The PDK used here is ASAP7 with modified .lib files: the timing, capacitance and power values were changed, while the .lef, .gds and wire RC files are unchanged. All results below are for the modified .lib, and differ from what the original PDK gives.

[config.mk]
export PLATFORM = asap7
export DESIGN_NAME = combat_hit_sequencer_flat
export DESIGN_NICKNAME = d
export VERILOG_FILES = /design/src/rtl/combat_hit_sequencer_if.sv /design/src/rtl/combat_hit_sequencer.sv /design/src/flat_wrapper.sv
export SDC_FILE = /design/constraint.sdc
export NUM_CORES = 1
export LEC_CHECK = 0
export ABC_AREA = 1
export BUFFER_PORTS_ARGS = -buffer_cell BUFx2_ASAP7_75t_R
export CAP_MARGIN = 20
export CORE_MARGIN = 1.5
export CORE_UTILIZATION = 59
export CORNER = TC
export DETAILED_ROUTE_END_ITERATION = 16
export GPL_TIMING_DRIVEN = 0
export MAX_ROUTING_LAYER = M5
export PLACE_DENSITY = 0.83
export SYNTH_ARGS = -nofsm -noshare
export SYNTH_HDL_FRONTEND = slang
export SYNTH_SLANG_ARGS = --single-unit
export TC_NLDM_LIB_FILES = /design/modified/asap7sc7p5t_AO_RVT_TT_nldm_211120.lib /design/modified/asap7sc7p5t_INVBUF_RVT_TT_nldm_220122.lib /design/modified/asap7sc7p5t_OA_RVT_TT_nldm_211120.lib /design/modified/asap7sc7p5t_SIMPLE_RVT_TT_nldm_211120.lib /design/modified/asap7sc7p5t_SEQ_RVT_TT_nldm_220123.lib
[constraint.sdc]
# times in ps, capacitances in fF
create_clock -name Clk -period 380 [get_ports Clk]
set_input_delay 38 -clock Clk [delete_from_list [all_inputs] [get_ports Clk]]
set_output_delay 38 -clock Clk [all_outputs]
set_load 2 [all_outputs]
[src/rtl/combat_hit_sequencer_if.sv]
// Collision, frame and life-counter signals in, hit pulses and fight status out.
// The life counter and sprite logic drive the master side; the referee owns the slave side.
interface combat_hit_sequencer_if;
  logic       frame_tick;
  logic       start;
  logic       hero_strike;
  logic       enemy_strike;
  logic [8:0] HealthH;
  logic [8:0] HealthE;
  logic       HitH;
  logic       HitE;
  logic       fight_active;
  logic       stunned;
  logic       ko;
  logic [1:0] winner;

  modport master (
    output frame_tick, start, hero_strike, enemy_strike, HealthH, HealthE,
    input  HitH, HitE, fight_active, stunned, ko, winner
  );

  modport slave (
    input  frame_tick, start, hero_strike, enemy_strike, HealthH, HealthE,
    output HitH, HitE, fight_active, stunned, ko, winner
  );
endinterface

[src/rtl/combat_hit_sequencer.sv]
// Fight referee: strike edges -> arbitrated one-cycle hit pulses, frame-timed stun, KO detection.
// Define COMBO_DAMAGE_EN to add the combo timer that doubles repeat hits on the same target.
module combat_hit_sequencer #(
  parameter int STUN_FRAMES  = 8,
  parameter int KO_LIMIT     = 5,
  parameter int COMBO_FRAMES = 20
) (
  input  logic                  Clk,
  input  logic                  Reset,
  combat_hit_sequencer_if.slave bus
);
  localparam logic [5:0] STUN_LOAD = 6'(STUN_FRAMES);
  localparam logic [8:0] KO_LIM    = 9'(KO_LIMIT);

  generate
    if (STUN_FRAMES < 1 || STUN_FRAMES > 63 || COMBO_FRAMES < 1) begin : g_bad_param
      $error("combat_hit_sequencer: parameter out of range");
    end
  endgenerate

  typedef enum logic [1:0] {
    IDLE  = 2'd0,
    FIGHT = 2'd1,
    STUN  = 2'd2,
    KO    = 2'd3
  } state_t;

  state_t     state;
  logic [5:0] stun_cnt;
  logic       hero_q;
  logic       enemy_q;
  logic       hero_first;
  logic       hit_h;
  logic       hit_e;
  logic       fight_q;
  logic       stun_q;
  logic       ko_q;
  logic [1:0] winner_q;

  logic hero_edge;
  logic enemy_edge;
  logic contested;
  logic grant_h;
  logic grant_e;
  logic ko_h;
  logic ko_e;

  assign hero_edge  = bus.hero_strike  & ~hero_q;
  assign enemy_edge = bus.enemy_strike & ~enemy_q;
  assign contested  = hero_edge & enemy_edge;

  // A hero blow damages the enemy (HitE); an enemy blow damages the hero (HitH).
  assign grant_e = contested ? hero_first  : hero_edge;
  assign grant_h = contested ? ~hero_first : enemy_edge;

  assign ko_h = (bus.HealthH >= KO_LIM);
  assign ko_e = (bus.HealthE >= KO_LIM);

`ifdef COMBO_DAMAGE_EN
  localparam int            CW         = $clog2(COMBO_FRAMES + 1);
  localparam logic [CW-1:0] COMBO_LOAD = CW'(COMBO_FRAMES);

  logic [CW-1:0] combo_cnt;
  logic          last_e;
  logic          extra_h;
  logic          extra_e;
  logic          repeat_hit;

  assign repeat_hit = (combo_cnt != '0) && (last_e == grant_e);
`endif

  always_ff @(posedge Clk) begin
    if (Reset) begin
      state      <= IDLE;
      stun_cnt   <= '0;
      hero_q     <= 1'b0;
      enemy_q    <= 1'b0;
      hero_first <= 1'b1;
      hit_h      <= 1'b0;
      hit_e      <= 1'b0;
      fight_q    <= 1'b0;
      stun_q     <= 1'b0;
      ko_q       <= 1'b0;
      winner_q   <= 2'b00;
`ifdef COMBO_DAMAGE_EN
      combo_cnt  <= '0;
      last_e     <= 1'b0;
      extra_h    <= 1'b0;
      extra_e    <= 1'b0;
`endif
    end else begin
      hero_q  <= bus.hero_strike;
      enemy_q <= bus.enemy_strike;
      hit_h   <= 1'b0;
      hit_e   <= 1'b0;
`ifdef COMBO_DAMAGE_EN
      extra_h <= 1'b0;
      extra_e <= 1'b0;
      if (bus.frame_tick && combo_cnt != '0) begin
        combo_cnt <= combo_cnt - 1'b1;
      end
`endif
      case (state)
        IDLE: begin
          if (bus.start) begin
            state   <= FIGHT;
            fight_q <= 1'b1;
          end
        end

        FIGHT, STUN: begin
          // Knockout overrides any grant or stun expiry in the same cycle.
          if (ko_h || ko_e) begin
            state    <= KO;
            fight_q  <= 1'b0;
            stun_q   <= 1'b0;
            ko_q     <= 1'b1;
            winner_q <= {ko_h, ko_e};
          end else if (state == FIGHT) begin
            if (grant_h || grant_e) begin
              state    <= STUN;
              stun_q   <= 1'b1;
              stun_cnt <= STUN_LOAD;
              hit_h    <= grant_h;
              hit_e    <= grant_e;
              if (contested) begin
                hero_first <= ~hero_first;
              end
`ifdef COMBO_DAMAGE_EN
              combo_cnt <= COMBO_LOAD;
              last_e    <= grant_e;
              extra_h   <= grant_h & repeat_hit;
              extra_e   <= grant_e & repeat_hit;
`endif
            end
          end else begin
`ifdef COMBO_DAMAGE_EN
            hit_h <= extra_h;
            hit_e <= extra_e;
`endif
            if (bus.frame_tick) begin
              if (stun_cnt <= 6'd1) begin
                state    <= FIGHT;
                stun_q   <= 1'b0;
                stun_cnt <= '0;
              end else begin
                stun_cnt <= stun_cnt - 6'd1;
              end
            end
          end
        end

        KO: begin
          if (bus.start) begin
            state    <= IDLE;
            ko_q     <= 1'b0;
            winner_q <= 2'b00;
`ifdef COMBO_DAMAGE_EN
            combo_cnt <= '0;
`endif
          end
        end

        default: state <= IDLE;
      endcase
    end
  end

  assign bus.HitH         = hit_h;
  assign bus.HitE         = hit_e;
  assign bus.fight_active = fight_q;
  assign bus.stunned      = stun_q;
  assign bus.ko           = ko_q;
  assign bus.winner       = winner_q;
endmodule

[src/flat_wrapper.sv]
// flat-port wrapper written by rule: the top's interface ports become plain ports
module combat_hit_sequencer_flat 
#(
  parameter int STUN_FRAMES  = 8,
  parameter int KO_LIMIT     = 5,
  parameter int COMBO_FRAMES = 20
)
  (Clk, Reset, bus_frame_tick, bus_start, bus_hero_strike, bus_enemy_strike, bus_HealthH, bus_HealthE, bus_HitH, bus_HitE, bus_fight_active, bus_stunned, bus_ko, bus_winner);
  combat_hit_sequencer_if bus_i ();
  input  logic Clk;
  input  logic Reset;
  input wire logic [$bits(bus_i.frame_tick)-1:0] bus_frame_tick;
  input wire logic [$bits(bus_i.start)-1:0] bus_start;
  input wire logic [$bits(bus_i.hero_strike)-1:0] bus_hero_strike;
  input wire logic [$bits(bus_i.enemy_strike)-1:0] bus_enemy_strike;
  input wire logic [$bits(bus_i.HealthH)-1:0] bus_HealthH;
  input wire logic [$bits(bus_i.HealthE)-1:0] bus_HealthE;
  output wire logic [$bits(bus_i.HitH)-1:0] bus_HitH;
  output wire logic [$bits(bus_i.HitE)-1:0] bus_HitE;
  output wire logic [$bits(bus_i.fight_active)-1:0] bus_fight_active;
  output wire logic [$bits(bus_i.stunned)-1:0] bus_stunned;
  output wire logic [$bits(bus_i.ko)-1:0] bus_ko;
  output wire logic [$bits(bus_i.winner)-1:0] bus_winner;
  assign bus_i.frame_tick = bus_frame_tick;
  assign bus_i.start = bus_start;
  assign bus_i.hero_strike = bus_hero_strike;
  assign bus_i.enemy_strike = bus_enemy_strike;
  assign bus_i.HealthH = bus_HealthH;
  assign bus_i.HealthE = bus_HealthE;
  assign bus_HitH = bus_i.HitH;
  assign bus_HitE = bus_i.HitE;
  assign bus_fight_active = bus_i.fight_active;
  assign bus_stunned = bus_i.stunned;
  assign bus_ko = bus_i.ko;
  assign bus_winner = bus_i.winner;
  combat_hit_sequencer #(.STUN_FRAMES(STUN_FRAMES), .KO_LIMIT(KO_LIMIT), .COMBO_FRAMES(COMBO_FRAMES)) u_core (.Clk(Clk), .Reset(Reset), .bus(bus_i));
endmodule
[asap7_excerpts/config.mk]
# From asap7/config.mk (excerpt)
# The design's config.mk overrides what is set with ?=.
export DONT_USE_CELLS          = *x1p*_ASAP7* *xp*_ASAP7*
export DONT_USE_CELLS          += SDF* ICG*
export PLACE_DENSITY ?= 0.60
export MIN_ROUTING_LAYER       ?= M2
export MIN_CLK_ROUTING_LAYER   ?= M4
export MAX_ROUTING_LAYER       ?= M7
[asap7_excerpts/tech.lef]
# From asap7/lef/asap7_tech_1x_201209.lef (excerpt)
LAYER M1
  TYPE ROUTING ;
  DIRECTION VERTICAL ;
  PITCH 0.036 ;
  WIDTH 0.018 ;
END M1
LAYER M2
  TYPE ROUTING ;
  DIRECTION HORIZONTAL ;
  WIDTH 0.018 ;
  PITCH 0.045 0.036 ;
END M2
LAYER M3
  TYPE ROUTING ;
  DIRECTION VERTICAL ;
  PITCH 0.036 ;
  WIDTH 0.018 ;
END M3
LAYER M4
  TYPE ROUTING ;
  DIRECTION HORIZONTAL ;
  PITCH 0.048 ;
  WIDTH 0.024 ;
END M4
LAYER M5
  TYPE ROUTING ;
  DIRECTION VERTICAL ;
  PITCH 0.048 ;
  WIDTH 0.024 ;
END M5
LAYER M6
  TYPE ROUTING ;
  DIRECTION HORIZONTAL ;
  PITCH 0.064 ;
  WIDTH 0.032 ;
END M6
LAYER M7
  TYPE ROUTING ;
  DIRECTION VERTICAL ;
  PITCH 0.064 ;
  WIDTH 0.032 ;
  TYPE ROUTING ;
  DIRECTION VERTICAL ;
END M7
# From asap7/lef/asap7sc7p5t_28_R_1x_220121a.lef (excerpt)
SITE asap7sc7p5t
  CLASS CORE ;
  SIZE 0.054 BY 0.270 ;
END asap7sc7p5t
[asap7_excerpts/setRC.tcl]
# From asap7/setRC.tcl (excerpt)
# Resistance in kohm and capacitance in fF, per um of wire. Final timing uses extracted values instead.
set_layer_rc -layer M2 -resistance 4.62311E-02 -capacitance 1.84542E-01
set_layer_rc -layer M3 -resistance 3.63251E-02 -capacitance 1.53955E-01
set_layer_rc -layer M4 -resistance 2.03083E-02 -capacitance 1.89434E-01
set_layer_rc -layer M5 -resistance 1.93005E-02 -capacitance 1.71593E-01
set_layer_rc -layer M6 -resistance 1.18619E-02 -capacitance 1.76146E-01
set_layer_rc -layer M7 -resistance 1.25311E-02 -capacitance 1.47030E-01
set_wire_rc -signal -resistance 3.23151E-02 -capacitance 1.73323E-01
set_wire_rc -clock -resistance 5.13971E-02 -capacitance 1.44549E-01
[asap7_excerpts/modified/cells.lib]
/* modified .lib (not the original values) */
/* Excerpt of the modified library that the flow read. Cells: for some kinds of gate, the type with
   the most total area after synthesis of the first run. Some cells of the worst setup path after
   synthesis of the first run are included. Delay tables are given for some arcs of that path, cut
   to the rows and columns near its slews and loads. The other tables are samples, cut to their
   first index points. All files have the units and conditions of the first. Everything else is left
   out. */
/* /design/modified/asap7sc7p5t_AO_RVT_TT_nldm_211120.lib (modified) */
library (asap7sc7p5t_AO_RVT_TT_nldm_211120) {
  delay_model : table_lookup;
  capacitive_load_unit (1,ff);
  leakage_power_unit : "1pW";
  time_unit : "1ps";
  voltage_unit : "1V";
  nom_voltage : 0.7;
  lu_table_template (delay_template_7x7_x1) {
    variable_1 : input_net_transition;
    variable_2 : total_output_net_capacitance;
  }
  cell (AO21x1_ASAP7_75t_R) {
    area : 0.08748;
    leakage_power () {
      value : 121.333;
    }
    pin (Y) {
      direction : output;
      function : "(A1 * A2) + (B)";
      timing () {
        related_pin : "A1";
        timing_sense : positive_unate;
        timing_type : combinational;
        cell_rise (delay_template_7x7_x1) {
          index_1 ("5, 10");
          index_2 ("0.72, 1.44");
          values ( \
            "29.1133, 34.8275", \
            "31.0478, 36.7592" \
          );
        }
      }
    }
    pin (A1) {
      direction : input;
      capacitance : 0.417019;
    }
    pin (A2) {
      direction : input;
      capacitance : 0.427515;
    }
    pin (B) {
      direction : input;
      capacitance : 0.428053;
    }
  }
}
/* /design/modified/asap7sc7p5t_INVBUF_RVT_TT_nldm_220122.lib (modified) */
library (asap7sc7p5t_INVBUF_RVT_TT_nldm_211120) {
  lu_table_template (delay_template_7x7_x1) {
    variable_1 : input_net_transition;
    variable_2 : total_output_net_capacitance;
  }
  cell (BUFx3_ASAP7_75t_R) {
    area : 0.08748;
    leakage_power () {
      value : 218.961;
    }
    pin (Y) {
      direction : output;
      function : "A";
      timing () {
        related_pin : "A";
        timing_sense : positive_unate;
        timing_type : combinational;
        cell_rise (delay_template_7x7_x1) {
          index_1 ("5, 10, 20");
          index_2 ("1.44, 2.88, 5.76");
          values ( \
            "25.1509, 29.0985, 36.0215", \
            "28.0571, 31.9851, 38.9038", \
            "33.4549, 37.3438, 44.216" \
          );
        }
      }
    }
    pin (A) {
      direction : input;
      capacitance : 0.465897;
    }
  }
  cell (INVx1_ASAP7_75t_R) {
    area : 0.04374;
    leakage_power () {
      value : 60.3674;
    }
    pin (Y) {
      direction : output;
      function : "!A";
      timing () {
        related_pin : "A";
        timing_sense : negative_unate;
        timing_type : combinational;
        cell_rise (delay_template_7x7_x1) {
          index_1 ("5, 10, 20, 40");
          index_2 ("0.72, 1.44, 2.88, 5.76");
          values ( \
            "6.90715, 9.84125, 15.5755, 26.9756", \
            "8.69936, 11.6159, 17.3129, 28.738", \
            "11.5932, 15.2686, 21.1646, 32.4575", \
            "15.6899, 20.6986, 28.2361, 39.9619" \
          );
        }
      }
    }
    pin (A) {
      direction : input;
      capacitance : 0.464946;
    }
  }
}
/* /design/modified/asap7sc7p5t_OA_RVT_TT_nldm_211120.lib (modified) */
library (asap7sc7p5t_OA_RVT_TT_nldm_211120) {
  lu_table_template (delay_template_7x7_x1) {
    variable_1 : input_net_transition;
    variable_2 : total_output_net_capacitance;
  }
  power_lut_template (power_template_7x7_x1) {
    variable_1 : input_transition_time;
    variable_2 : total_output_net_capacitance;
  }
  cell (OAI21x1_ASAP7_75t_R) {
    area : 0.11664;
    leakage_power () {
      value : 152.693;
    }
    pin (Y) {
      direction : output;
      function : "(!A1 * !A2) + (!B)";
      timing () {
        related_pin : "A2";
        timing_sense : negative_unate;
        timing_type : combinational;
        cell_rise (delay_template_7x7_x1) {
          index_1 ("20, 40");
          index_2 ("1.44, 2.88");
          values ( \
            "15.832, 21.0276", \
            "19.6989, 25.6756" \
          );
        }
      }
      internal_power () {
        related_pin : "B";
        when : "(!A1 * A2)";
        rise_power (power_template_7x7_x1) {
          index_1 ("5, 10");
          index_2 ("0.72, 1.44");
          values ( \
            "0.231211, 0.233694", \
            "0.224476, 0.228974" \
          );
        }
      }
    }
    pin (A1) {
      direction : input;
      capacitance : 0.789804;
    }
    pin (A2) {
      direction : input;
      capacitance : 0.676273;
    }
    pin (B) {
      direction : input;
      capacitance : 0.88799;
    }
  }
}
/* /design/modified/asap7sc7p5t_SIMPLE_RVT_TT_nldm_211120.lib (modified) */
library (asap7sc7p5t_SIMPLE_RVT_TT_nldm_211120) {
  lu_table_template (delay_template_7x7_x1) {
    variable_1 : input_net_transition;
    variable_2 : total_output_net_capacitance;
  }
  power_lut_template (power_template_7x7_x1) {
    variable_1 : input_transition_time;
    variable_2 : total_output_net_capacitance;
  }
  cell (AND3x1_ASAP7_75t_R) {
    area : 0.08748;
    leakage_power () {
      value : 138.041;
    }
    pin (Y) {
      direction : output;
      function : "(A * B * C)";
      timing () {
        related_pin : "A";
        timing_sense : positive_unate;
        timing_type : combinational;
        cell_rise (delay_template_7x7_x1) {
          index_1 ("5, 10, 20");
          index_2 ("0.72, 1.44, 2.88");
          values ( \
            "29.1313, 34.1618, 42.7651", \
            "30.8547, 35.9482, 44.4526", \
            "34.6666, 39.6137, 48.2019" \
          );
        }
      }
    }
    pin (A) {
      direction : input;
      capacitance : 0.460009;
    }
    pin (B) {
      direction : input;
      capacitance : 0.431352;
    }
    pin (C) {
      direction : input;
      capacitance : 0.430786;
    }
  }
  cell (NAND2x2_ASAP7_75t_R) {
    area : 0.1458;
    leakage_power () {
      value : 390.488;
    }
    pin (Y) {
      direction : output;
      function : "(!A) + (!B)";
      timing () {
        related_pin : "A";
        timing_sense : negative_unate;
        timing_type : combinational;
        cell_rise (delay_template_7x7_x1) {
          index_1 ("20, 40, 80");
          index_2 ("1.44, 2.88");
          values ( \
            "24.2515, 28.9695", \
            "32.8451, 39.1893", \
            "44.7996, 53.756" \
          );
        }
      }
    }
    pin (A) {
      direction : input;
      capacitance : 1.71062;
    }
    pin (B) {
      direction : input;
      capacitance : 1.81517;
    }
  }
  cell (NOR2x1_ASAP7_75t_R) {
    area : 0.08748;
    leakage_power () {
      value : 92.731;
    }
    pin (Y) {
      direction : output;
      function : "(!A * !B)";
      timing () {
        related_pin : "B";
        timing_sense : negative_unate;
        timing_type : combinational;
        cell_fall (delay_template_7x7_x1) {
          index_1 ("5, 10, 20, 40");
          index_2 ("0.72, 1.44, 2.88");
          values ( \
            "6.84246, 9.13919, 13.5294", \
            "8.33602, 10.6184, 15.1292", \
            "10.7475, 13.6474, 18.2776", \
            "14.056, 18.0084, 24.108" \
          );
        }
      }
      internal_power () {
        related_pin : "B";
        rise_power (power_template_7x7_x1) {
          index_1 ("5, 10");
          index_2 ("0.72, 1.44, 2.88");
          values ( \
            "0.171061, 0.174413, 0.176822", \
            "0.165637, 0.170796, 0.172227" \
          );
        }
      }
    }
    pin (A) {
      direction : input;
      capacitance : 0.941278;
    }
    pin (B) {
      direction : input;
      capacitance : 0.956149;
    }
  }
  cell (XOR2x2_ASAP7_75t_R) {
    area : 0.16038;
    leakage_power () {
      value : 476.197;
    }
    pin (Y) {
      direction : output;
      function : "(A * !B) + (!A * B)";
      timing () {
        related_pin : "A";
        timing_sense : positive_unate;
        timing_type : combinational;
        when : "!B";
        cell_rise (delay_template_7x7_x1) {
          index_1 ("5, 10, 20");
          index_2 ("1.44, 2.88, 5.76");
          values ( \
            "30.4605, 35.6264, 44.48", \
            "32.0556, 37.218, 46.0715", \
            "35.0133, 40.1517, 48.9743" \
          );
        }
      }
    }
    pin (A) {
      direction : input;
      capacitance : 0.644586;
    }
    pin (B) {
      direction : input;
      capacitance : 0.680422;
    }
  }
}
/* /design/modified/asap7sc7p5t_SEQ_RVT_TT_nldm_220123.lib (modified) */
library (asap7sc7p5t_SEQ_RVT_TT_nldm_220123) {
  lu_table_template (delay_template_7x7) {
    variable_1 : input_net_transition;
    variable_2 : total_output_net_capacitance;
  }
  power_lut_template (passive_power_template_7x1) {
    variable_1 : input_transition_time;
  }
  cell (DFFHQNx1_ASAP7_75t_R) {
    area : 0.2916;
    leakage_power () {
      value : 402.04;
    }
    pin (QN) {
      direction : output;
      function : "IQN";
      timing () {
        related_pin : "CLK";
        timing_sense : non_unate;
        timing_type : rising_edge;
        cell_fall (delay_template_7x7) {
          index_1 ("5, 10");
          index_2 ("2.88, 5.76");
          values ( \
            "58.3555, 70.6575", \
            "60.0763, 72.3787" \
          );
        }
      }
    }
    pin (CLK) {
      direction : input;
      capacitance : 0.34181;
      internal_power () {
        when : "(!D * !QN)";
        fall_power (passive_power_template_7x1) {
          index_1 ("5, 10");
          values ( \
            "0.390209, 0.387875" \
          );
        }
      }
    }
    pin (D) {
      direction : input;
      capacitance : 0.402352;
    }
    ff (IQN,IQNN) {
      clocked_on : "CLK";
      next_state : "!D";
    }
  }
}
The following results are with the modified .lib, not the original.
Word level (Yosys, flattened, before mapping)
Index checks and enable logic that the tools add are counted.
Word-level totals
  input bits: 24
  register bits after elaboration: 18
  logic and storage cells: 79
  output and inout port bits: 7
Cells by class
  add/sub/neg operators: 1
  muxes and demuxes: 27
  reduce and logical (&&, ||, !) cells: 16
  $lt $le $gt $ge: 3
  eq/ne operators: 11
  bitwise operators: 10
Operators with widths (number)
  6-bit 2-to-1 mux: 4
  9-bit by 3-bit greater-or-equal comparator with 1-bit output (second input constant): 2
  2-bit 2-to-1 mux: 8
  1-bit 2-to-1 mux: 11
  5-bit AND reduction: 2
  4-bit AND reduction: 2
  1-bit inverter: 7
  6-bit by 1-bit less-or-equal comparator with 1-bit output (second input constant): 1
  2-bit != test (second input constant): 3
  2-bit case mux with 3 select lines: 1
  3-bit AND reduction: 2
  2-bit nonzero test: 3
  3-bit nonzero test: 2
  6-bit by 1-bit subtractor with 6-bit output (second input constant): 1
  5-bit OR reduction: 1
  2-bit == test (second input constant): 2
  4-bit by 1-bit != test with 1-bit output (second input constant): 1
  4-bit by 2-bit != test with 1-bit output (second input constant): 1
  4-bit by 3-bit != test with 1-bit output (second input constant): 1
  1-bit case mux with 2 select lines: 2
  2-bit case mux with 2 select lines: 1
  1-bit bitwise AND: 3
  3-bit by 2-bit != test with 1-bit output (second input constant): 1
  2-bit by 1-bit == test with 1-bit output (second input constant): 1
  other kinds (4): 5

Logic depth before layout (Yosys ltp)
Gate-level depths: netlist of the first run.
  depth in word-level cells: 9
  depth in mapped cells: 10
  depth with buffers taken out: 10

Worst setup path after synthesis of the first run
No wires, ideal clock.
  kind: register to register
  start point: reg u_core.stun_cnt[3]
  end point: reg u_core.state[0]
  required time: 360.1 ps
  stages on the path, launching flop included: 10
  path buffers: 0
  setup time: 19.9 ps
  period minus slack after synthesis: 230.7 ps
  slack: 149.3 ps
  arrival: 210.8 ps
  path through: DFFHQNx1 -> NAND2x2 -> NOR2x1 -> INVx1 -> NOR2x1 -> OAI21x1 -> OAI21x1 -> NOR2x2 -> OAI21x1 -> NOR2x2
Between the ends
  longest elaborated chain between the ends: 3
RTL lines
  start, declared: RTL line combat_hit_sequencer.sv:29  | logic [5:0] stun_cnt;
  start signal, assigned: RTL line combat_hit_sequencer.sv:147  | stun_cnt <= stun_cnt - 6'd1;
  6-bit by 1-bit less-or-equal comparator with 1-bit output: RTL line combat_hit_sequencer.sv:142  | if (stun_cnt <= 6'd1) begin
  4-bit by 1-bit != test with 1-bit output (no source line)
  5-bit AND reduction (no source line)
  end signal, assigned: RTL line combat_hit_sequencer.sv:143  | state <= FIGHT;
  end signal, assigned: RTL line combat_hit_sequencer.sv:155  | state <= IDLE;
  end signal, assigned: RTL line combat_hit_sequencer.sv:164  | default: state <= IDLE;
  end, declared: RTL line combat_hit_sequencer.sv:28  | state_t state;
Every way passes these cells.
A chain may end at the register's enable or synchronous reset.

Final worst setup path of the first run
  start point: reg u_core.stun_cnt[3]
  end point: reg u_core.state[1]
Same word-level chain as after synthesis.

Use of the excerpt's cells after synthesis of the first run
Cells by type
  DFFHQNx1: number 18, total area 5.249 um2
  OAI21x1: number 31, total area 3.616 um2
  NOR2x1: number 31, total area 2.712 um2
  INVx1: number 43, total area 1.881 um2
  NAND2x2: number 5, total area 0.729 um2
  XOR2x2: number 2, total area 0.321 um2
  AND3x1: number 3, total area 0.262 um2
  AO21x1: number 2, total area 0.175 um2
  BUFx3: number 2, total area 0.175 um2
  other types (9): number 35, total area 4.141 um2
  total: number 172, total area 19.260 um2

Slew, load and delay along the worst setup path after synthesis of the first run
No wires, ideal clock.
Launch
  kind: register to register
  clock arrival at the launching flip-flop: 0.0 ps
Arc by arc
  DFFHQNx1: pins CLK -> QN, edges rise -> fall, input slew 0.0 ps, fanout 4, load capacitance 3.63 fF, arc delay 59.9 ps
  NAND2x2: pins A -> Y, edges fall -> rise, input slew 39.3 ps, fanout 2, load capacitance 1.75 fF, arc delay 33.9 ps
  NOR2x1: pins B -> Y, edges rise -> fall, input slew 34.1 ps, fanout 1, load capacitance 0.46 fF, arc delay 11.8 ps
  INVx1: pins A -> Y, edges fall -> rise, input slew 11.4 ps, fanout 2, load capacitance 1.63 fF, arc delay 12.9 ps
  NOR2x1: pins B -> Y, edges rise -> fall, input slew 17.4 ps, fanout 2, load capacitance 1.46 fF, arc delay 12.9 ps
  OAI21x1: pins A2 -> Y, edges fall -> rise, input slew 20.6 ps, fanout 2, load capacitance 1.79 fF, arc delay 17.2 ps
  OAI21x1: pins B -> Y, edges rise -> fall, input slew 25.2 ps, fanout 4, load capacitance 5.34 fF, arc delay 25.9 ps
  NOR2x2: pins B -> Y, edges fall -> rise, input slew 36.5 ps, fanout 2, load capacitance 1.35 fF, arc delay 13.8 ps
  OAI21x1: pins A2 -> Y, edges rise -> fall, input slew 16.5 ps, fanout 1, load capacitance 1.92 fF, arc delay 13.0 ps
  NOR2x2: pins B -> Y, edges fall -> rise, input slew 24.0 ps, fanout 1, load capacitance 0.40 fF, arc delay 9.5 ps
End of the path
  arrival: 210.8 ps
  required time: 360.1 ps
  slack: 149.3 ps

The following results are with the modified .lib, not the original.
==> results of run 1 <==
## registers in the layout, summed over array words and instances (netlist names)
name / count
u_core.bus.stunned: 1
u_core.state: 2
u_core.bus.ko: 1
u_core.bus.winner: 2
u_core.hero_first: 1
u_core.bus.fight_active: 1
u_core.hero_q: 1
u_core.bus.HitH: 1
u_core.enemy_q: 1
u_core.bus.HitE: 1
u_core.stun_cnt: 6
## tightest hold or removal path, stage by stage
cell and delay [ps]:
BUFx2 27, AND3x1 25, OAI21x1 10, INVx1 7
## path summary, 6_finish.rpt
| check | end | startpoint | slack, ps | depth (start not counted) |
|---|---|---|---|---|
| worst min register to register | u_core.stun_cnt[5]$_SDFFE_PP0P_ | u_core.stun_cnt[5]$_SDFFE_PP0P_ | 58 | 3 |
| worst min-delay path | u_core.bus.fight_active$_SDFFE_PP0P_ | bus_start | 13 | 4 |
| worst max register to register | u_core.state[1]$_SDFFE_PP0P_ | u_core.stun_cnt[3]$_SDFFE_PP0P_ | 132 | 9 |
| worst max-delay path | u_core.state[1]$_SDFFE_PP0P_ | u_core.stun_cnt[3]$_SDFFE_PP0P_ | 132 | 9 |
## cell families after synthesis
kind of cell	Yosys count	synth area share [%]
AND/OR/NAND/NOR	64	36.3
buffers and inverters	51	12.7
AO/OA/AOI/OAI	37	22.0
flip-flops	18	27.3
XOR/XNOR	2	1.67
## cell type report
| type | count | area, um2 |
|---|---|---|
| repair buffers | 33 | 2.41 |
| flip-flops and latches | 18 | 5.25 |
| inverters | 49 | 2.27 |
| plain buffers | 2 | 0.175 |
| fillers | 174 | 7.39 |
| multi-input cells | 103 | 11.6 |
| clock buffers | 4 | 0.394 |
| well taps | 40 | 1.17 |
## what timing repair did
action / in CTS / in global routing
hold endpoints to repair: 5 / 0
setup endpoints to repair: 0 / 0
hold buffers: 4 / 0
## layer usage
metal / up-vias / share of wire (%)
M1: 587 / -
M2: 691 / 30
M3: 58 / 54
M4: 45 / 4.9
M5: 0 / 11
M6: 0 / 0
M7: - / 0
## power groups by stage
stage          Sequential (W)  Combinational (W)   Clock, W
2_1_floorplan       0.0000540          0.0000710          0
3_3_place_gp        0.0000543          0.0000847          0
3_5_place_dp        0.0000547          0.0000865          0
4_1_cts             0.0000529          0.0000873  0.0000302
5_1_grt             0.0000532          0.0000914  0.0000320
6_report            0.0000529          0.0000868  0.0000291
## cell usage in the layout (no fill, tap or decap)
master / count
BUFx3: 2
AO21x1: 2
BUFx8: 1
AND3x1: 3
INVx2: 4
NAND2x1: 6
DFFHQNx1: 18
NOR2x2: 9
OAI22x1: 1
AND2x2: 2
BUFx2: 36
OAI21x1: 31
OA21x2: 3
NOR2x1: 31
INVx1: 43
NAND2x2: 5
NOR3x1: 8
INVx3: 1
INVx4: 1
XOR2x2: 2
## stage by stage
step	utilization [%]	setup slack (ps)	total power, W
final	75.9	132	0.000169
after CTS	75.9	132	0.000170
after global placement	73.6	139	0.000139
after floorplan	-	149	0.000125
after global routing	75.9	123	0.000177
after detailed placement	73.6	133	0.000141
==> metrics, run 1 <==
fin crit period=248 ps; #FFs+latches synth=18; Die Y=8.71 um; IO Port Bufs=29; share of cells above drive strength 1=31.6%; Global Route M2 Usage=9.68%; Vias=1381; final number of setup-violating endpoints=0; M2 wire length=104 um; Worst path slowest cell=DFFHQNx1; Slew @ Worst Pin=62.9 ps; max_cap viols=0; dpl hpwl=298 um; status=completed; most used cell along the critical path=OAI21x1; slowest stage delay, CP=74 ps; Hold Path Class=in -> reg; GRT overflow=0; Synthesized Nets=196; Syn Area/Cell=0.112 um2; critical path's top delay family=simple AND/OR/NAND/NOR gates; Switch Pwr=0.0000812 W; Die ar.=75.9 um2; M3 Track Usage GR=12.9%; leading area contributor after synthesis=DFFHQNx1; Diodes inserted=0; CTS Sinks=18; post-synth top area share=27.3%; period utilization=65.2%; clock power share=17.3%; Synth Flop Type=DFFHQNx1; Lkg Pwr=25.4 nW; gr busiest metal=M3; H-tree levels=1; CP Data Required Time=441 ps; DRT antenna net count=0; synth-to-layout area growth=20.6%; Yosys Warn Count=1; CP Launch Type=flip-flop; insertion delay to the later sink of the worst-skew pair=71 ps; Starting Density=62.9%; mapped cell area=19.3 um2; drt total wl=345 um; Placed Area=22.5 um2; sequential share of power=31.3%; most common cell in the netlist=INVx1; postcts setup bufs=0; Synth Instances=172; maximum vdd drop=3.93 mV; first-pass GRT wire length=579 um; drt via density=5.55; power per cell area=7270 mW/mm2; Initial DRC Count=5; placed cells=241; M3 wire length=186 um; CTS resizes=0; detailed-route wire length per cell=1.39 um; skew final=4.66 ps; Setup TNS Final=0 ps; RSZ-0062 raised after global routing=false; CTS Buf Count=3; clock buffer depth=2; Area contributors post-synth=DFFHQNx1 (27%), OAI21x1 (19%), NOR2x1 (14%), INVx1 (9.8%), NOR2x2 (6.8%); GR Layer Usage M4=1.59%; Final Instance Area=23.2 um2; critical path buffer and inverter count=1; DRC=0; core box area=30.6 um2; Arrival @ worst endpoint=309 ps; nets=234; die extent in x=8.71 um; final std cells w/o fill=249; sequential fraction of the synthesis area=27.3%; Distinct cells, synth=18; Root Driver=BUFx2; switch share=48.1%; GPL Wtd Cong=0.544; ys async rst share=0%; clock-pin slew on the worst setup and hold paths=44 ps; vias in the first global route=1459; Setup CP Type=reg -> reg; GR Util All Layers=7.53%; f_max=4040 MHz; CP Cell Sequence=NAND2x2, NOR2x1, INVx1, NOR2x1, OAI21x1, OAI21x1, NOR2x2, OAI21x1, NOR2x2; IO Count=31; relative slew slack=80.3%; M4 Wirelength=17 um; CTS tree=done; Slew Limit Fails=0; Comb power frac=51.4%; hold slack=12.9 ps; most frequent cells after synthesis=INVx1 (43), NOR2x1 (31), OAI21x1 (31); pin count of the biggest net entering global routing=11; Initial DRT Pass Iterations=2; Crit. End Element=flip-flop; row count=20; final hold viol count=0; crit path max fanout=4; Internal Power=0.0000876 W
Note: power is estimated with default switching activity, not from simulation.
==> inputs of run 2 (changes only) <==
- CORE_UTILIZATION: 59 -> 55
- PLACE_DENSITY: 0.83 -> 0.78
- clock period: 380 -> 250 ps (I/O delays scaled with it)
The following results are with the modified .lib, not the original.
==> run 2 against run 1 <==
Net effect:
- setup slack worse by 120 ps
- total power up 53%
- first-iteration DRC count rose to 4.0 times the previous value
- global-route usage decreased by 0.37 points
- maximum frequency grew 3.1%
- clock power grew 57%
- routed wire length is 4.6% lower
- sequential share of layout area down 0.34 points
- clock skew up 0.34 ps
- count of clock-buffer cells in the layout unchanged
- critical endpoint unchanged
- largest cell class unchanged
- highest routed layer unchanged
==> metrics, run 2 (synthesis results as in run 1) <==
core box area=33.4 um2 (+9.0%); Arrival @ worst endpoint=308 ps (about the same); Hold Path Class=in -> reg; relative slew slack=81.2% (+0.88 points); Starting Density=57.7% (-5.2 points); nets=237 (+1.3%); row count=21 (+5.0%); synth-to-layout area growth=22.4%; pin count of the biggest net entering global routing=11 (unchanged); H-tree levels=1 (unchanged); max reg flops=6 (unchanged); most common cell after layout, fill and taps aside=INVx1; Reg with most FFs=u_core.stun_cnt; CTS Sinks=18 (unchanged); CP Cell Sequence=INVx2, NOR2x2, OAI21x1, OAI21x1, OAI21x1, OAI21x1, NOR2x2, OAI21x1, NOR2x2; drt via density=5.15 (-7.1%); Root Driver=BUFx2; f_max=4160 MHz (+3.1%); worst setup margin=9.77 ps (-123 ps); vias in the first global route=1415 (-3.0%); fin crit period=240 ps (-7.34 ps); first-pass GRT wire length=566 um (-2.2%); critical path buffer and inverter count=1 (unchanged); r2r setup slk=10 ps (-123 ps); GRT overflow=0 (unchanged); insertion delay to the later sink of the worst-skew pair=74 ps (+3 ps); share of cells above drive strength 1=32.5% (+0.97 points); crit path max fanout=6 (+2); CP Data Required Time=318 ps (-123 ps); skew final=5.00 ps (+0.338 ps); Die ar.=79.5 um2 (+4.7%); RSZ-0062 raised after global routing=true; Crit. End Element=flip-flop; GPL Wtd Cong=0.540 (-0.72%); power per cell area=10900 mW/mm2 (+51%); CP Launch Type=flip-flop; Slew @ Worst Pin=60.1 ps (-2.80 ps); maximum vdd drop=9.57 mV (+140%); most used cell along the critical path=OAI21x1; clock-pin slew on the worst setup and hold paths=46 ps (+2 ps); fill cell count=182 (+4.6%); CTS Buf Count=3 (unchanged); dpl hpwl=286 um (-4.0%); status=completed; Setup CP Type=reg -> reg; M3 wire length=154 um (-17%); die extent in x=8.92 um (+2.3%); Initial DRT Pass Iterations=2 (unchanged); slowest stage delay, CP=73 ps (-2 ps); GR Util All Layers=7.17% (-0.37 points); critical path's top delay family=compound AO/OA/AOI/OAI gates; CTS tree=done; M2 wire length=139 um (+34%); Die Y=8.92 um (+2.3%); M4 Wirelength=26 um (+53%); Slew Limit Fails=0 (unchanged); clock buffer depth=2 (unchanged); Diodes inserted=0 (unchanged); Final Util=70.6% (-5.2 points); Lkg Pwr=26.0 nW (+2.3%); IO Count=31 (unchanged); period utilization=96.1% (+31 points); most frequent cells in the layout=INVx1 (43), BUFx2 (38), NOR2x1 (31), OAI21x1 (31), DFFHQNx1 (18); max_cap viols=0 (unchanged); DRC=0 (unchanged); final hold viol count=0 (unchanged); Initial DRC Count=20 (+15); IO Port Bufs=29 (unchanged); DRT antenna net count=0 (unchanged); detailed-route wire length per cell=1.30 um (-6.5%); drt total wl=329 um (-4.6%); final number of setup-violating endpoints=0 (unchanged); Worst path slowest cell=DFFHQNx1; Vias=1309 (-5.2%); DP Worst Slack=3.58 ps (-130 ps)
[run 2: cell types whose count changed in the layout (fill, tap and decap cells not counted)]
cell    delta
BUFx2      +2
BUFx6f     +1
[run 2: worst paths after layout]
path / to / startpoint / depth (start not counted)
setup / recovery: u_core.state[1]$_SDFFE_PP0P_ / u_core.state[1]$_SDFFE_PP0P_ / 9
hold / removal: u_core.hero_q$_SDFF_PP0_ / bus_hero_strike / 4
setup reg to reg: u_core.state[1]$_SDFFE_PP0P_ / u_core.state[1]$_SDFFE_PP0P_ / 9
hold reg to reg: u_core.bus.winner[1]$_SDFFE_PP0P_ / u_core.bus.winner[1]$_SDFFE_PP0P_ / 3
[run 2: timing repair]
action / in CTS / in global routing
setup buffers: 0 / 1
setup endpoints to repair: 0 / 3
gates resized for setup: 0 / 0
hold buffers: 5 / 1
hold endpoints to repair: 6 / 3
[run 2: layout make-up]
| cell class | instances | area, um2 | area share (%) |
|---|---|---|---|
| buffer | 2 | 0.175 | 0.742 |
| clock buffer | 4 | 0.394 | 1.67 |
| inverter | 49 | 2.27 | 9.65 |
| multi-input combinational | 103 | 11.6 | 49.0 |
| sequential | 18 | 5.25 | 22.3 |
| tap | 42 | 1.22 | 5.19 |
| timing repair buffer | 36 | 2.70 | 11.4 |
[run 2: report_power, final]
group / switching, W / internal, W / total (W)
registers: 0.00000894 / 0.0000710 / 0.0000800
logic: 0.0000923 / 0.0000401 / 0.000132
clock network: 0.0000229 / 0.0000227 / 0.0000457
total: 0.000124 / 0.000134 / 0.000258
[run 2: through the flow]
stage          power, W  hold slack (ps)  TNS [ps]  std cells  instance area [um2]
3_5_place_dp   0.000215             59.5         0        243                 22.6
6_report       0.000258             2.91         0        254                 23.6
5_1_grt        0.000272           0.0604     -8.74        254                 23.6
4_1_cts        0.000259            0.851         0        252                 23.4
2_1_floorplan  0.000190             29.6         0        172                 19.3
3_3_place_gp   0.000212             58.2         0        243                 22.6
[run 2: worst register-to-register path, delay by kind of cell (launching register included)]
family | cells | stage delay, ps
compound gates | 5 | 94
flops | 1 | 73
simple gates | 3 | 47
buf+inv | 1 | 21
[run 2: metal layers]
metal | part of all wire [%] | vias to the layer above | GRT usage [%]
M1 | - | 593 | -
M2 | 42 | 660 | 11.1
M3 | 47 | 47 | 11.5
M4 | 7.9 | 9 | 2.34
M5 | 2.4 | 0 | 1.66
M6 | 0 | 0 | -
M7 | 0 | - | -
==> inputs of run 3 (changes only) <==
--- a/config.mk
+++ b/config.mk
@@ -11,3 +11,3 @@
 export CORE_MARGIN = 1.5
-export CORE_UTILIZATION = 55
+export CORE_UTILIZATION = 59
 export CORNER = TC
@@ -15,4 +15,5 @@
 export GPL_TIMING_DRIVEN = 0
+export HOLD_SLACK_MARGIN = 5.0
 export MAX_ROUTING_LAYER = M5
-export PLACE_DENSITY = 0.78
+export PLACE_DENSITY = 0.83
 export SYNTH_ARGS = -nofsm -noshare
==> constraint.sdc (replaced) <==
# times in ps, capacitances in fF
create_clock -name Clk -period 310 [get_ports Clk]
set_input_delay 31 -clock Clk [delete_from_list [all_inputs] [get_ports Clk]]
set_output_delay 31 -clock Clk [all_outputs]
set_load 10 [all_outputs]
The following results are with the modified .lib, not the original.
==> run 3 against run 2 <==
Net effect:
- first-iteration DRC count shrank 75%
- highest routed layer unchanged
- global-route usage grew 0.38 points
- non-clock buffer count shrank 1
==> metrics, run 3 (synthesis results as in run 1) <==
clock buffer depth=2 (unchanged); CTS Buf Count=3 (unchanged); CP Data Required Time=371 ps (+53 ps); Vias=1393 (+6.4%); relative slew slack=73.5% (-7.7 points); nets=236 (-0.42%); pin count of the biggest net entering global routing=11 (unchanged); M2 wire length=105 um (-24%); power per cell area=9630 mW/mm2 (-12%); Initial DRT Pass Iterations=2 (unchanged); max reg flops=6 (unchanged); Hold Path Class=in -> reg; Root Driver=BUFx2; GPL Wtd Cong=0.544 (+0.72%); slowest stage delay, CP=74 ps (+2 ps); Arrival @ worst endpoint=309 ps (about the same); Internal Power=0.000108 W (-19%); first-pass GRT wire length=581 um (+2.7%); H-tree levels=1 (unchanged); synth-to-layout area growth=21.3%; IO Port Bufs=29 (unchanged); core box area=30.6 um2 (-8.3%); CTS Sinks=18 (unchanged); vias in the first global route=1464 (+3.5%); IO Count=31 (unchanged); CTS tree=done; Final Instance Area=23.4 um2 (-0.87%); critical path's top delay family=simple AND/OR/NAND/NOR gates; Slew @ Worst Pin=84.9 ps (+24.8 ps); RSZ-0062 raised after global routing=false; most used cell along the critical path=OAI21x1; switch share=52.1% (+4.0 points); Die ar.=75.9 um2 (-4.5%); Final Util=76.3% (+5.7 points); crit path max fanout=4 (-2); CP Launch Type=flip-flop; Comb power frac=55.3% (+4.0 points); fin crit period=248 ps (+7.69 ps); Worst path slowest cell=DFFHQNx1; final number of setup-violating endpoints=0 (unchanged); M4 Wirelength=15 um (-42%); detailed-route wire length per cell=1.37 um (+6.1%); GRT overflow=0 (unchanged); Initial DRC Count=5 (-75%); Placed Area=22.5 um2 (-0.26%); drt via density=5.55 (+7.7%); Setup CP Type=reg -> reg; final hold viol count=0 (unchanged); share of cells above drive strength 1=32.2% (-0.32 points); Setup TNS Final=0 ps (unchanged); clock power share=15.9% (-1.8 points); status=completed; Die Y=8.71 um (-2.3%); CP Cell Sequence=NAND2x2, NOR2x1, INVx1, NOR2x1, OAI21x1, OAI21x1, NOR2x2, OAI21x1, NOR2x2; period utilization=80.0% (-16 points); CTS resizes=0 (unchanged); skew final=4.71 ps (-0.286 ps); max_cap viols=0 (unchanged); GR Util All Layers=7.55% (+0.38 points); Diodes inserted=0 (unchanged); dpl hpwl=298 um (+4.1%); drt total wl=345 um (+4.9%); sequential share of power=28.8% (-2.2 points); die extent in x=8.71 um (-2.3%); maximum vdd drop=5.08 mV (-47%); Lkg Pwr=25.6 nW (-1.7%); Slew Limit Fails=0 (unchanged); clock-pin slew on the worst setup and hold paths=43 ps (-3 ps); row count=20 (-4.8%); highest routed metal layer=M5; Crit. End Element=flip-flop; insertion delay to the later sink of the worst-skew pair=72 ps (-3 ps); M3 wire length=187 um (+21%); Switch Pwr=0.000117 W (-5.5%); f_max=4030 MHz (-3.1%); Reg with most FFs=u_core.stun_cnt; DRC=0 (unchanged); DRT antenna net count=0 (unchanged); Starting Density=62.9% (+5.2 points); most frequent cells in the layout=INVx1 (43), BUFx2 (38), NOR2x1 (31), OAI21x1 (31), DFFHQNx1 (18); critical path buffer and inverter count=1 (unchanged); most common cell after layout, fill and taps aside=INVx1
[run 3: cell count changes in the layout (fill, tap and decap cells not counted)]
cell / before / now
BUFx6f: 1 / 0
[run 3: worst register-to-register path, delay by kind of cell (launching register included)]
kind	cells	stage delay, ps
AOI/OAI and AO/OA	3	60
buffers and inverters	1	13
DFF	1	74
and+or+nand+nor	5	91
[run 3: path summary, 6_finish.rpt]
check                                  start                         endpoint  slack (ps)  depth (start not counted)
min reg2reg  u_core.stun_cnt[5]$_SDFFE_PP0P_  u_core.stun_cnt[5]$_SDFFE_PP0P_          58                          3
max          u_core.stun_cnt[3]$_SDFFE_PP0P_     u_core.state[1]$_SDFFE_PP0P_          62                          9
max reg2reg  u_core.stun_cnt[3]$_SDFFE_PP0P_     u_core.state[1]$_SDFFE_PP0P_          62                          9
min                          bus_hero_strike         u_core.hero_q$_SDFF_PP0_          12                          4
[run 3: area by class of cell]
cell class                 count  area, um2
sequential                    18       5.25
timing repair buffer          35       2.55
clock buffer                   4      0.394
multi-input combinational    103       11.6
tap                           40       1.17
buffer                         2      0.175
fill                         172       7.25
inverter                      49       2.27
[run 3: stage by stage]
step | setup WS (ps) | power [W] | hold WS, ps | instances
2_1_floorplan | 79.3 | 0.000171 | 35.6 | 172
3_3_place_gp | 69.2 | 0.000188 | 59.1 | 241
3_5_place_dp | 65.1 | 0.000191 | 60.0 | 241
4_1_cts | 61.9 | 0.000227 | 6.03 | 250
5_1_grt | 53.5 | 0.000235 | 8.87 | 251
6_report | 62.1 | 0.000225 | 11.8 | 251
[run 3: routing by layer]
metal	vias up	global-route usage [%]
M3	57	13.0
M1	591	-
M6	0	-
M2	700	9.64
M5	0	3.97
M4	45	1.59
M7	-	-
[run 3: power groups by stage]
stage	registers (W)	clock network [W]	logic (W)
detailed placement	0.0000670	0	0.000124
finish	0.0000648	0.0000358	0.000125
floorplan	0.0000661	0	0.000105
CTS	0.0000648	0.0000370	0.000125
global route	0.0000652	0.0000392	0.000130
global placement	0.0000666	0	0.000121
[run 3: timing repair]
| item | 4_1_cts | 5_1_grt |
|---|---|---|
| hold endpoints to repair | 6 | 2 |
| setup buffers | 0 | 0 |
| hold buffers | 5 | 1 |
